--- src/rtl/mem_arbiter_if.sv ---
// Requester and memory signals of the unified-memory arbiter.
// master: arbiter side; slave: requesters plus memory.
interface mem_arbiter_if #(
  parameter int ADDR_WIDTH = 8,
  parameter int DATA_WIDTH = 16
);
  logic                  fetchReq;
  logic [ADDR_WIDTH-1:0] fetchAddr;
  logic                  fetchReady;
  logic [DATA_WIDTH-1:0] fetchData;
  logic                  dataReq;
  logic                  dataWrite;
  logic [ADDR_WIDTH-1:0] dataAddr;
  logic [DATA_WIDTH-1:0] dataWData;
  logic                  dataReady;
  logic [DATA_WIDTH-1:0] dataRData;
  logic                  busy;
  logic                  memEnable;
  logic                  memWriteEnable;
  logic [ADDR_WIDTH-1:0] memAddress;
  logic [DATA_WIDTH-1:0] memWriteData;
  logic [DATA_WIDTH-1:0] memReadData;

  modport master (
    input  fetchReq, fetchAddr,
    input  dataReq, dataWrite, dataAddr, dataWData,
    input  memReadData,
    output fetchReady, fetchData,
    output dataReady, dataRData, busy,
    output memEnable, memWriteEnable,
    output memAddress, memWriteData
  );

  modport slave (
    output fetchReq, fetchAddr,
    output dataReq, dataWrite, dataAddr, dataWData,
    output memReadData,
    input  fetchReady, fetchData,
    input  dataReady, dataRData, busy,
    input  memEnable, memWriteEnable,
    input  memAddress, memWriteData
  );
endinterface

--- src/rtl/mem_arbiter.sv ---
// Round-robin arbiter sharing one unified memory between the
// fetch and data requesters; one access cycle per grant.
module mem_arbiter #(
  parameter int ADDR_WIDTH = 8,
  parameter int DATA_WIDTH = 16,
  parameter bit DATA_FIRST = 1'b1
) (
  input  logic           clock,
  input  logic           resetN,
  mem_arbiter_if.master  bus
);

  typedef enum logic [1:0] {
    IDLE,
    FETCH,
    DATA
  } state_e;

  state_e                state_q;
  logic                  rrLast_q;
  logic                  fReady_q;
  logic                  dReady_q;
  logic [DATA_WIDTH-1:0] fData_q;
  logic [DATA_WIDTH-1:0] rData_q;
  logic                  busy_q;
  logic                  en_q;
  logic                  we_q;
  logic [ADDR_WIDTH-1:0] addr_q;
  logic [DATA_WIDTH-1:0] wdata_q;

  logic fElig, dElig;
  logic pickD, pickF;

  // rrLast_q = 1 means data won the last grant
  always_comb begin
    fElig = bus.fetchReq & ~fReady_q;
    dElig = bus.dataReq & ~dReady_q;
    pickD = dElig & (~fElig | ~rrLast_q);
    pickF = fElig & ~pickD;
  end

  always_ff @(posedge clock or negedge resetN) begin
    if (!resetN) begin
      state_q  <= IDLE;
      rrLast_q <= ~DATA_FIRST;
      fReady_q <= 1'b0;
      dReady_q <= 1'b0;
      fData_q  <= '0;
      rData_q  <= '0;
      busy_q   <= 1'b0;
      en_q     <= 1'b0;
      we_q     <= 1'b0;
      addr_q   <= '0;
      wdata_q  <= '0;
    end else begin
      fReady_q <= 1'b0;
      dReady_q <= 1'b0;
      unique case (state_q)
        IDLE: begin
          if (pickD) begin
            state_q  <= DATA;
            rrLast_q <= 1'b1;
            busy_q   <= 1'b1;
            en_q     <= 1'b1;
            we_q     <= bus.dataWrite;
            addr_q   <= bus.dataAddr;
            wdata_q  <= bus.dataWData;
          end else if (pickF) begin
            state_q  <= FETCH;
            rrLast_q <= 1'b0;
            busy_q   <= 1'b1;
            en_q     <= 1'b1;
            we_q     <= 1'b0;
            addr_q   <= bus.fetchAddr;
            wdata_q  <= '0;
          end
        end
        FETCH: begin
          fData_q  <= bus.memReadData;
          fReady_q <= 1'b1;
          state_q  <= IDLE;
          busy_q   <= 1'b0;
          en_q     <= 1'b0;
          we_q     <= 1'b0;
          addr_q   <= '0;
          wdata_q  <= '0;
        end
        DATA: begin
          if (!we_q) rData_q <= bus.memReadData;
          dReady_q <= 1'b1;
          state_q  <= IDLE;
          busy_q   <= 1'b0;
          en_q     <= 1'b0;
          we_q     <= 1'b0;
          addr_q   <= '0;
          wdata_q  <= '0;
        end
        default: state_q <= IDLE;
      endcase
    end
  end

  assign bus.fetchReady     = fReady_q;
  assign bus.fetchData      = fData_q;
  assign bus.dataReady      = dReady_q;
  assign bus.dataRData      = rData_q;
  assign bus.busy           = busy_q;
  assign bus.memEnable      = en_q;
  assign bus.memWriteEnable = we_q;
  assign bus.memAddress     = addr_q;
  assign bus.memWriteData   = wdata_q;

endmodule

--- src/flat_wrapper.sv ---
// flat-port wrapper written by rule: the top's interface ports become plain ports
module mem_arbiter_flat 
#(
  parameter int ADDR_WIDTH = 8,
  parameter int DATA_WIDTH = 16,
  parameter bit DATA_FIRST = 1'b1
)
  (clock, resetN, bus_fetchReq, bus_fetchAddr, bus_dataReq, bus_dataWrite, bus_dataAddr, bus_dataWData, bus_memReadData, bus_fetchReady, bus_fetchData, bus_dataReady, bus_dataRData, bus_busy, bus_memEnable, bus_memWriteEnable, bus_memAddress, bus_memWriteData);
  mem_arbiter_if #(.ADDR_WIDTH(ADDR_WIDTH), .DATA_WIDTH(DATA_WIDTH)) bus_i ();
  input  logic clock;
  input  logic resetN;
  input wire logic [$bits(bus_i.fetchReq)-1:0] bus_fetchReq;
  input wire logic [$bits(bus_i.fetchAddr)-1:0] bus_fetchAddr;
  input wire logic [$bits(bus_i.dataReq)-1:0] bus_dataReq;
  input wire logic [$bits(bus_i.dataWrite)-1:0] bus_dataWrite;
  input wire logic [$bits(bus_i.dataAddr)-1:0] bus_dataAddr;
  input wire logic [$bits(bus_i.dataWData)-1:0] bus_dataWData;
  input wire logic [$bits(bus_i.memReadData)-1:0] bus_memReadData;
  output wire logic [$bits(bus_i.fetchReady)-1:0] bus_fetchReady;
  output wire logic [$bits(bus_i.fetchData)-1:0] bus_fetchData;
  output wire logic [$bits(bus_i.dataReady)-1:0] bus_dataReady;
  output wire logic [$bits(bus_i.dataRData)-1:0] bus_dataRData;
  output wire logic [$bits(bus_i.busy)-1:0] bus_busy;
  output wire logic [$bits(bus_i.memEnable)-1:0] bus_memEnable;
  output wire logic [$bits(bus_i.memWriteEnable)-1:0] bus_memWriteEnable;
  output wire logic [$bits(bus_i.memAddress)-1:0] bus_memAddress;
  output wire logic [$bits(bus_i.memWriteData)-1:0] bus_memWriteData;
  assign bus_i.fetchReq = bus_fetchReq;
  assign bus_i.fetchAddr = bus_fetchAddr;
  assign bus_i.dataReq = bus_dataReq;
  assign bus_i.dataWrite = bus_dataWrite;
  assign bus_i.dataAddr = bus_dataAddr;
  assign bus_i.dataWData = bus_dataWData;
  assign bus_i.memReadData = bus_memReadData;
  assign bus_fetchReady = bus_i.fetchReady;
  assign bus_fetchData = bus_i.fetchData;
  assign bus_dataReady = bus_i.dataReady;
  assign bus_dataRData = bus_i.dataRData;
  assign bus_busy = bus_i.busy;
  assign bus_memEnable = bus_i.memEnable;
  assign bus_memWriteEnable = bus_i.memWriteEnable;
  assign bus_memAddress = bus_i.memAddress;
  assign bus_memWriteData = bus_i.memWriteData;
  mem_arbiter #(.ADDR_WIDTH(ADDR_WIDTH), .DATA_WIDTH(DATA_WIDTH), .DATA_FIRST(DATA_FIRST)) u_core (.clock(clock), .resetN(resetN), .bus(bus_i));
endmodule
--- config.mk ---
export PLATFORM = ihp-sg13g2
export DESIGN_NAME = mem_arbiter_flat
export DESIGN_NICKNAME = d
export VERILOG_FILES = /design/src/rtl/mem_arbiter_if.sv /design/src/rtl/mem_arbiter.sv /design/src/flat_wrapper.sv
export SDC_FILE = /design/constraint.sdc
export NUM_CORES = 1
export LEC_CHECK = 0
export BUFFER_PORTS_ARGS = -buffer_cell sg13g2_buf_2
export CAP_MARGIN = 20
export CORE_MARGIN = 25
export CORE_UTILIZATION = 40
export DETAILED_ROUTE_END_ITERATION = 7
export GPL_TIMING_DRIVEN = 0
export PLACE_DENSITY = 0.74
export SYNTH_ARGS = -nofsm -noshare
export SYNTH_HDL_FRONTEND = slang
export SYNTH_SLANG_ARGS = --single-unit
--- constraint.sdc ---
create_clock -name clock -period 2.4 [get_ports clock]
set_input_delay 0.48 -clock clock [delete_from_list [all_inputs] [get_ports clock]]
set_output_delay 0.48 -clock clock [all_outputs]
set_load 0.01 [all_outputs]
* Yosys cells after proc, flatten, opt, wreduce, memory -nomap -nowiden
Cells that the tools add are included.
Word-level totals: bits in registers 63, input port bits 53, word-level logic and storage cells 49
Cells by class: bitwise gates (word level) 11, multiplexer cells 18, equality and inequality tests 3, reduce and logical (&&, ||, !) cells 7
Operators with widths (number):
- $mux W16 | 2
- $pmux W16 S2 | 1
- $mux W8 | 2
- $pmux W8 S2 | 1
- $mux W1 | 7
- $mux W2 | 3
- $not A1 Y1 | 6
- $reduce_and A2 Y1 | 3
- $and A1 B1 Y1 | 4
- $pmux W1 S2 | 2
- $reduce_bool A2 Y1 | 2
- $ne A3 B1 Y1 const B | 1
- $eq A2 B1 Y1 const B | 1
- $eq A2 B2 Y1 const B | 1
- $logic_not A2 Y1 | 1
- $reduce_or A2 Y1 | 1
- $or A1 B1 Y1 | 1

* Logic depth before layout (Yosys ltp)
Gate-level depths: netlist of the first run.
depth after elaboration 10, depth in mapped cells 6

* Worst setup path after synthesis of the first run
No wires, ideal clock.
path kind input to register, start point in bus_fetchReq, end point reg u_core.wdata_q[10] (netlist: u_core.bus.memWriteData[10]), arrival 1.218 ns, setup time 0.126 ns, buffers on the path 1, stages on the path 5, slack 1.056 ns, data required time 2.274 ns, path through nor2b_2 nor4_2 nor2_2 buf_8 o21ai_1
Between the ends: word-level cells in the longest chain between the ends 8, elaborated cells between the ends (all ways) 10
Ends and longest elaborated chain:
- start, declared | RTL line flat_wrapper.sv:12 | input wire logic [$bits(bus_i.fetchReq)-1:0] bus_fetchReq;
- $and A1 B1 Y1 (*) | RTL line mem_arbiter.sv:36 | fElig = bus.fetchReq & ~fReady_q;
- $not A1 Y1 | RTL line mem_arbiter.sv:38 | pickD = dElig & (~fElig | ~rrLast_q);
- $or A1 B1 Y1 | RTL line mem_arbiter.sv:38
- $and A1 B1 Y1 | RTL line mem_arbiter.sv:38
- $not A1 Y1 | RTL line mem_arbiter.sv:39 | pickF = fElig & ~pickD;
- $and A1 B1 Y1 | RTL line mem_arbiter.sv:39
- $ne A3 B1 Y1 (no line)
- $reduce_and A2 Y1 (no line)
- end signal, assigned | RTL line mem_arbiter.sv:67 | wdata_q <= bus.dataWData;
- end, declared | RTL line mem_arbiter.sv:29 | logic [DATA_WIDTH-1:0] wdata_q;
Mark *: on every way between the ends. The rest lies on a longest branch, timed or not. A chain may end at the register's enable or synchronous reset.

* Worst setup path after layout of the first run
start point in bus_dataReq, end point reg u_core.wdata_q[1] (netlist: u_core.bus.memWriteData[1])
Between the ends: word-level cells in the longest chain between the ends 6, elaborated cells between the ends (all ways) 8
Ends and longest elaborated chain:
- start, declared | RTL line flat_wrapper.sv:14 | input wire logic [$bits(bus_i.dataReq)-1:0] bus_dataReq;
- $and A1 B1 Y1 (*) | RTL line mem_arbiter.sv:37 | dElig = bus.dataReq & ~dReady_q;
- $and A1 B1 Y1 (*) | RTL line mem_arbiter.sv:38
- $not A1 Y1 | RTL line mem_arbiter.sv:39
- $and A1 B1 Y1 | RTL line mem_arbiter.sv:39
- $ne A3 B1 Y1 (no line)
- $reduce_and A2 Y1 (no line)
Marked as above.

==> impl_summary.txt, run 1 <==
----------------------------------------------------
[Detailed routing]
  First-pass DRT Iterations ... 4
  Via count of the routed design ... 1887
  Via-to-Cell Ratio ... 5.24
  Wire length on Metal4 ... 14 microns
  Post-DRT Antenna Nets ... 0
  Remaining DRCs ... 0
  Final wirelength ... 10.6 mm
  DRC violation total after the first TritonRoute iteration ... 45
  Avg WL per Cell ... 29.6 microns
  Wire length on Metal2 ... 5.53 mm
  Sum of Metal3 wire segment lengths after detailed routing ... 5.11 mm

[Finish]
  Nets@finish ... 414
  Most frequent standard cell in the layout excluding fill and tap cells ... sg13g2_buf_2
  Layout cell share with drive strength beyond 1 ... 0.378
  Commonest cells after routing, fill and taps aside ... sg13g2_buf_2 (115), sg13g2_dfrbpq_1 (63), sg13g2_mux2_1 (32), sg13g2_buf_1 (28), sg13g2_o21ai_1 (26)
  Final core area utilization ... 0.546
  Final Non-Filler Cells ... 360
  Inserted Diodes ... 0
  Relative area change from synthesis to final layout ... 33.9%
  Number of fill cells in the layout ... 602

[GRT]
  Antenna violations before repair ... 0
  Vias in the first global route ... 2155
  Maximum number of pins on one net before global-route repair ... 17
  First-pass GRT wire length ... 15.8 mm
  Global route overflow ... 0
  Overall global routing resource usage ... 0.0608

[Logic synthesis]
  Net Count, Synth ... 262
  Post-synthesis average cell area ... 22.1 sq um
  Yosys warning count ... 1
  Number of unique standard cell types used by synthesis ... 20
  Post-synthesis instance total ... 209
  Area of the mapped netlist ... 4620 sq um
  Dominant synthesized flop cell ... sg13g2_dfrbpq_1
  Sequential share of the synthesized area ... 0.668
  Synthesized flop and latch total ... 63

[Place]
  Gp weighted congestion ... 0.543
  Port-buffer cells ... 113
  HPWL after detailed placement ... 8.79 mm
  Placed cell count ... 342

[Die]
  Die height ... 157 microns
  Core Footprint ... 11300 sq um
  Count of pins on the block boundary ... 114
  Die area ... 24800 sq um
  Die width ... 157 microns
  Floorplan row count ... 28
  Initial Util ... 0.408
  Number of well taps ... 0

[Run]
  Max-capacitance violation count ... 0

[Clock tree]
  Clock latency of the later-clocked register in the worst-skew pair ... 0.33 ns
  Maximum buffer depth of the clock tree ... 2
  Register clock-pin slew on the reported worst setup and hold paths ... 0.03 ns
  Number of gates resized after cts ... 0
  Number of buffers inserted during clock tree synthesis ... 17
  Depth of the CTS H-tree ... 4
  Number of buffers inserted by post-CTS setup repair ... 0
  TritonCTS clock tree ... done
  Hold Buf Count CTS ... 0
  TritonCTS sink count ... 63
  CTS root buffer ... sg13g2_buf_4

[Setup path]
  Slack of the worst reg-to-reg path ... 0.97 ns
  Worst setup path startpoint ... bus_dataReq
  CP Max Fanout ... 8
  Worst path most repeated cell ... sg13g2_buf_1
  Crit Reg-Reg Endpoint ... u_core.bus.dataRData[3]
  Start-to-end type of the worst setup path ... in2reg
  Arrival time at the worst endpoint ... 1.64 ns
  Crit path capture ... u_core.bus.memWriteData[1]
  Worst R2R Start ... u_core.state_q[1]
  Number of stages on the worst setup path ... 8
  Worst path cell trace ... buf_2 > nor2b_1 > nor4_2 > buf_1 > nor2_2 > buf_8 > buf_1 > o21ai_1
  Crit end category ... flip-flop
  Critical path launch point type ... input port
  Largest delay share family, worst path ... buffers and inverters
  Sum of buffers and inverters on the critical path ... 4
  Slowest library cell on the worst path ... sg13g2_nor2_2
  Required time of the critical path ... 2.60 ns
  Count of cells along the worst register-to-register path ... 6
  Delay of the slowest cell on the worst path ... 0.23 ns

[Power and ir drop]
  Leakage component of the power ... 0.367 uW
  Post-route total power ... 4220 uW
  PD cells ... 682 nW/um^2
  Peak VDD IR ... 6.95 mV

[Timing]
  Setup Viol. Count Final ... 0
  Unrepaired setup endpoints after global routing ... no
  Post-route minimum period ... 1.44 ns
  Final Slew Violations ... 0
  Final setup skew ... 0.00576 ns
  Share of the clock period used by the worst path after layout ... 0.601
  Worst-Margin Slew ... 0.244 ns
  Max Clock Freq ... 0.694 GHz
  Setup TNS ... 0 ns
  Total count of hold-check failures in the final report ... 0
  Max-slew headroom ... 0.903
  Pins over their fanout limit ... 1

[Status]
  Failing checks ... max-fanout violations
  Run status ... finished with violations

[Hold path]
  Min-Delay Path Class ... reg2reg

----------------------------------------------------
## area by class of cell
| class | instances | area (sq um) | area share |
|---|---|---|---|
| Buffer | 11 | 99.8 | 0.0161 |
| Clock buffer | 17 | 392 | 0.0633 |
| Clock inverter | 1 | 5.44 | 0.000880 |
| Inverter | 18 | 98.0 | 0.0158 |
| Multi-Input combinational cell | 117 | 1340 | 0.216 |
| Sequential cell | 63 | 3090 | 0.499 |
| Timing Repair Buffer | 133 | 1170 | 0.189 |
## logic make-up (layout without fill, tap and decap cells)
logic type	count (synthesis)	count (layout)	share of synthesized area
AND/OR/NAND/NOR	57	57	0.107
buffers and inverters	29	180	0.0428
flip-flops	63	63	0.668
AO/OA/AOI/OAI	28	28	0.0565
multiplexers	32	32	0.126
## registers in the layout, indices dropped and copies added (netlist names)
| name | flops |
|---|---|
| u_core.bus.dataRData | 16 |
| u_core.bus.fetchData | 16 |
| u_core.bus.memWriteData | 16 |
| u_core.bus.memAddress | 8 |
| u_core.state_q | 2 |
| u_core.bus.busy | 1 |
| u_core.bus.dataReady | 1 |
| u_core.bus.fetchReady | 1 |
| u_core.bus.memWriteEnable | 1 |
| u_core.rrLast_q | 1 |
## worst min-delay path: cells and delay by family (launching register included)
| family | cells | cell delay [ns] |
|---|---|---|
| flip-flops | 1 | 0.18 |
| buffers and inverters | 1 | 0.03 |
| AO/OA/AOI/OAI | 1 | 0.05 |
## Yosys cell counts, types with 2 or more instances
library cell / number / share of area
sg13g2_dfrbpq_1: 63 / 0.67
sg13g2_mux2_1: 32 / 0.13
sg13g2_o21ai_1: 26 / 0.051
sg13g2_nand2_1: 25 / 0.039
sg13g2_inv_1: 18 / 0.021
sg13g2_nand3_1: 16 / 0.031
sg13g2_buf_1: 8 / 0.013
sg13g2_and2_1: 4 / 0.0079
sg13g2_nor2b_1: 3 / 0.0059
sg13g2_a21o_1: 2 / 0.0055
sg13g2_buf_2: 2 / 0.0039
sg13g2_nand2b_1: 2 / 0.0039
## worst min-delay path by stage
stage / start / endpoint / slack [ns] / cells after the start
detailed placement: u_core.bus.memWriteData[15] / u_core.bus.memWriteData[15] / 0.29 / 2
floorplan: u_core.state_q[0] / u_core.bus.dataReady / 0.28 / 1
global route: bus_dataWData[10] / u_core.bus.memWriteData[10] / 0.28 / 3
finish: u_core.bus.memWriteData[10] / u_core.bus.memWriteData[10] / 0.29 / 2
global placement: u_core.bus.memWriteData[13] / u_core.bus.memWriteData[13] / 0.29 / 2
CTS: u_core.bus.memWriteData[10] / u_core.bus.memWriteData[10] / 0.30 / 2
## power by group
part	switching [uW]	internal, uW
Clock	273	502
Combinational	569	633
Sequential	160	2090
Total	1000	3220
## per-layer routing
metal   vias to the layer above  global-route usage  share of wire
Metal5                        -                   0              0
Metal4                        0                   0         0.0013
Metal3                        4               0.103           0.48
Metal2                      832               0.144           0.52
Metal1                     1051                   -              -
## through the flow
stage | setup slack, ns | instance area, sq um | hold slack (ns)
after global routing | 0.866 | 6190 | 0.277
after global placement | 0.783 | 5650 | 0.285
after CTS | 0.948 | 6190 | 0.298
after floorplan | 1.06 | 4620 | 0.284
after detailed placement | 0.617 | 5790 | 0.288
final | 0.959 | 6190 | 0.294
(Power assumes the default switching activity.)
==> run 2: changes to the inputs <==
Clock period 2.4 ns to 1.5 ns, I/O delays scaled along.
==> run 2 against run 1 <==
Wire length up 0.75%. Global-route usage unchanged. The flow still finishes with violations (max-fanout violations). Die area unchanged. Setup slack worse by 0.83 ns. Sequential cell count unchanged. Critical path type is now reg2reg. Highest routed layer unchanged. Clock-buffer cell count unchanged. Cell area up 1.0%.
==> impl_summary.txt, run 2 (synthesis results as in run 1) <==
----------------------------------------------------
[Timing]
  Setup Viol. Count Final ... 0
  Worst-Margin Slew ... 0.236 ns
  Unrepaired setup endpoints after global routing ... no
  Post-route minimum period ... 1.38 ns
  Pins over their fanout limit ... 1
  Max Clock Freq ... 0.727 GHz
  Setup TNS ... 0 ns
  Max-slew headroom ... 0.906
  Total count of hold-check failures in the final report ... 0
  Share of the clock period used by the worst path after layout ... 0.917
  Final Slew Violations ... 0
  Worst slack on hold paths ... 0.134 ns
  Final setup skew ... 0.00597 ns

[Die]
  Count of pins on the block boundary ... 114
  Core Footprint ... 11300 sq um
  Die height ... 157 microns
  Number of well taps ... 0
  Initial Util ... 0.408
  Die width ... 157 microns
  Floorplan row count ... 28
  Die area ... 24800 sq um

[Setup path]
  Crit end category ... flip-flop
  Critical path launch point type ... flip-flop
  Start-to-end type of the worst setup path ... reg2reg
  Arrival time at the worst endpoint ... 1.56 ns
  Required time of the critical path ... 1.69 ns
  CP Max Fanout ... 8

[Power and ir drop]
  Post-route total power ... 6820 uW
  Psw ... 1620 uW
  PD cells ... 1090 nW/um^2
  Proportion of power drawn by combinational gates ... 0.291
  Part of the power in the clock network ... 0.182
  Cell Int Power ... 5200 uW
  Switching Fraction ... 0.237
  Peak VDD IR ... 8.59 mV
  Part of the power in registers ... 0.527
  Leakage component of the power ... 0.364 uW

[Status]
  Run status ... finished with violations
  Failing checks ... max-fanout violations

[Place]
  Gp weighted congestion ... 0.543
  HPWL after detailed placement ... 8.79 mm
  Placed inst area ... 5790 sq um
  Port-buffer cells ... 113
  Placed cell count ... 342

[Detailed routing]
  Sum of Metal3 wire segment lengths after detailed routing ... 5.15 mm
  Wire length on Metal2 ... 5.55 mm
  Wire length on Metal4 ... 25 microns
  Via-to-Cell Ratio ... 5.22
  Avg WL per Cell ... 29.3 microns
  First-pass DRT Iterations ... 4
  Via count of the routed design ... 1912
  Final wirelength ... 10.7 mm
  DRC violation total after the first TritonRoute iteration ... 56
  Remaining DRCs ... 0
  Post-DRT Antenna Nets ... 0

[GRT]
  Overall global routing resource usage ... 0.0608
  Global route overflow ... 0
  Antenna violations before repair ... 0
  First-pass GRT wire length ... 15.8 mm
  Maximum number of pins on one net before global-route repair ... 17
  Vias in the first global route ... 2155

[Clock tree]
  Clock latency of the later-clocked register in the worst-skew pair ... 0.33 ns
  CTS root buffer ... sg13g2_buf_4
  Register clock-pin slew on the reported worst setup and hold paths ... 0.03 ns
  Depth of the CTS H-tree ... 4
  Maximum buffer depth of the clock tree ... 2
  TritonCTS sink count ... 63
  Number of buffers inserted during clock tree synthesis ... 17
  TritonCTS clock tree ... done
  Hold Buf Count CTS ... 0

[Finish]
  Relative area change from synthesis to final layout ... 35.3%
  Inserted Diodes ... 0
  Layout cell share with drive strength beyond 1 ... 0.377
  Finished Cell Area ... 6250 sq um
  Nets@finish ... 420
  Most frequent standard cell in the layout excluding fill and tap cells ... sg13g2_buf_2
  Commonest cells after routing, fill and taps aside ... sg13g2_buf_2 (116), sg13g2_dfrbpq_1 (63), sg13g2_buf_1 (32), sg13g2_mux2_1 (32), sg13g2_o21ai_1 (26)
  Final Non-Filler Cells ... 366

[Hold path]
  Min-Delay Path Class ... in2reg

[Run]
  Max-capacitance violation count ... 0

----------------------------------------------------
run 2: cell count changes in the layout (fill, tap and decap cells not counted), sizes merged:
cell,previous run,this run
buf,161,167
run 2: area by class of cell:
| class | instances | area (sq um) |
|---|---|---|
| Clock inverter | 1 | 5.44 |
| Clock buffer | 17 | 392 |
| Fill cell | 598 | 5080 |
| Buffer | 11 | 99.8 |
| Inverter | 18 | 98.0 |
| Timing Repair Buffer | 139 | 1230 |
| Sequential cell | 63 | 3090 |
| Multi-Input combinational cell | 117 | 1340 |
run 2: stage by stage:
step / setup slack, ns / utilization
2_1_floorplan: 0.336 / -
3_3_place_gp: 0.0627 / 0.498
3_5_place_dp: -0.103 / 0.511
4_1_cts: 0.0479 / 0.546
5_1_grt: 0.00853 / 0.552
6_report: 0.124 / 0.552
run 2: path summary, 6_finish.rpt:
path                                        startpoint                          end  slack (ns)  cells past startpoint
min in group asynchronous                       resetN      u_core.bus.fetchData[6]        0.30                      2
max                               u_core.bus.dataReady   u_core.bus.memWriteData[1]        0.12                      8
max reg2reg                       u_core.bus.dataReady   u_core.bus.memWriteData[1]        0.12                      8
min reg2reg                u_core.bus.memWriteData[10]  u_core.bus.memWriteData[10]        0.29                      2
max in group asynchronous                       resetN     u_core.bus.memAddress[2]        0.64                      4
min                                  bus_dataWData[13]  u_core.bus.memWriteData[13]        0.13                      3
run 2: per-layer routing:
metal,vias to the layer above,global-route usage,part of all wire
Metal2,843,0.144,0.52
Metal1,1061,-,-
Metal3,8,0.103,0.48
Metal5,-,0,0
Metal4,0,0,0.0023
run 2: power groups by stage:
stage          combinational, uW  sequential (uW)  clock, uW
6_report                    1990             3590       1240
5_1_grt                     2190             3670       1360
4_1_cts                     1980             3600       1260
3_5_place_dp                1990             3610          0
3_3_place_gp                1880             3600          0
2_1_floorplan                901             3720          0
run 2: what timing repair did:
| action | CTS | global route |
|---|---|---|
| setup buffers | 0 | 6 |
| gates resized for setup | 0 | 1 |
| endpoints found under the setup margin | 0 | 9 |
run 2: critical path: stages (launching register included):
cell and delay, ns:
sg13g2_dfrbpq_1 0.17, sg13g2_nor2b_1 0.19, sg13g2_and3_1 0.18, sg13g2_buf_2 0.08
sg13g2_buf_1 0.16, sg13g2_buf_1 0.14, sg13g2_buf_1 0.17, sg13g2_nand2_1 0.09
sg13g2_o21ai_1 0.05
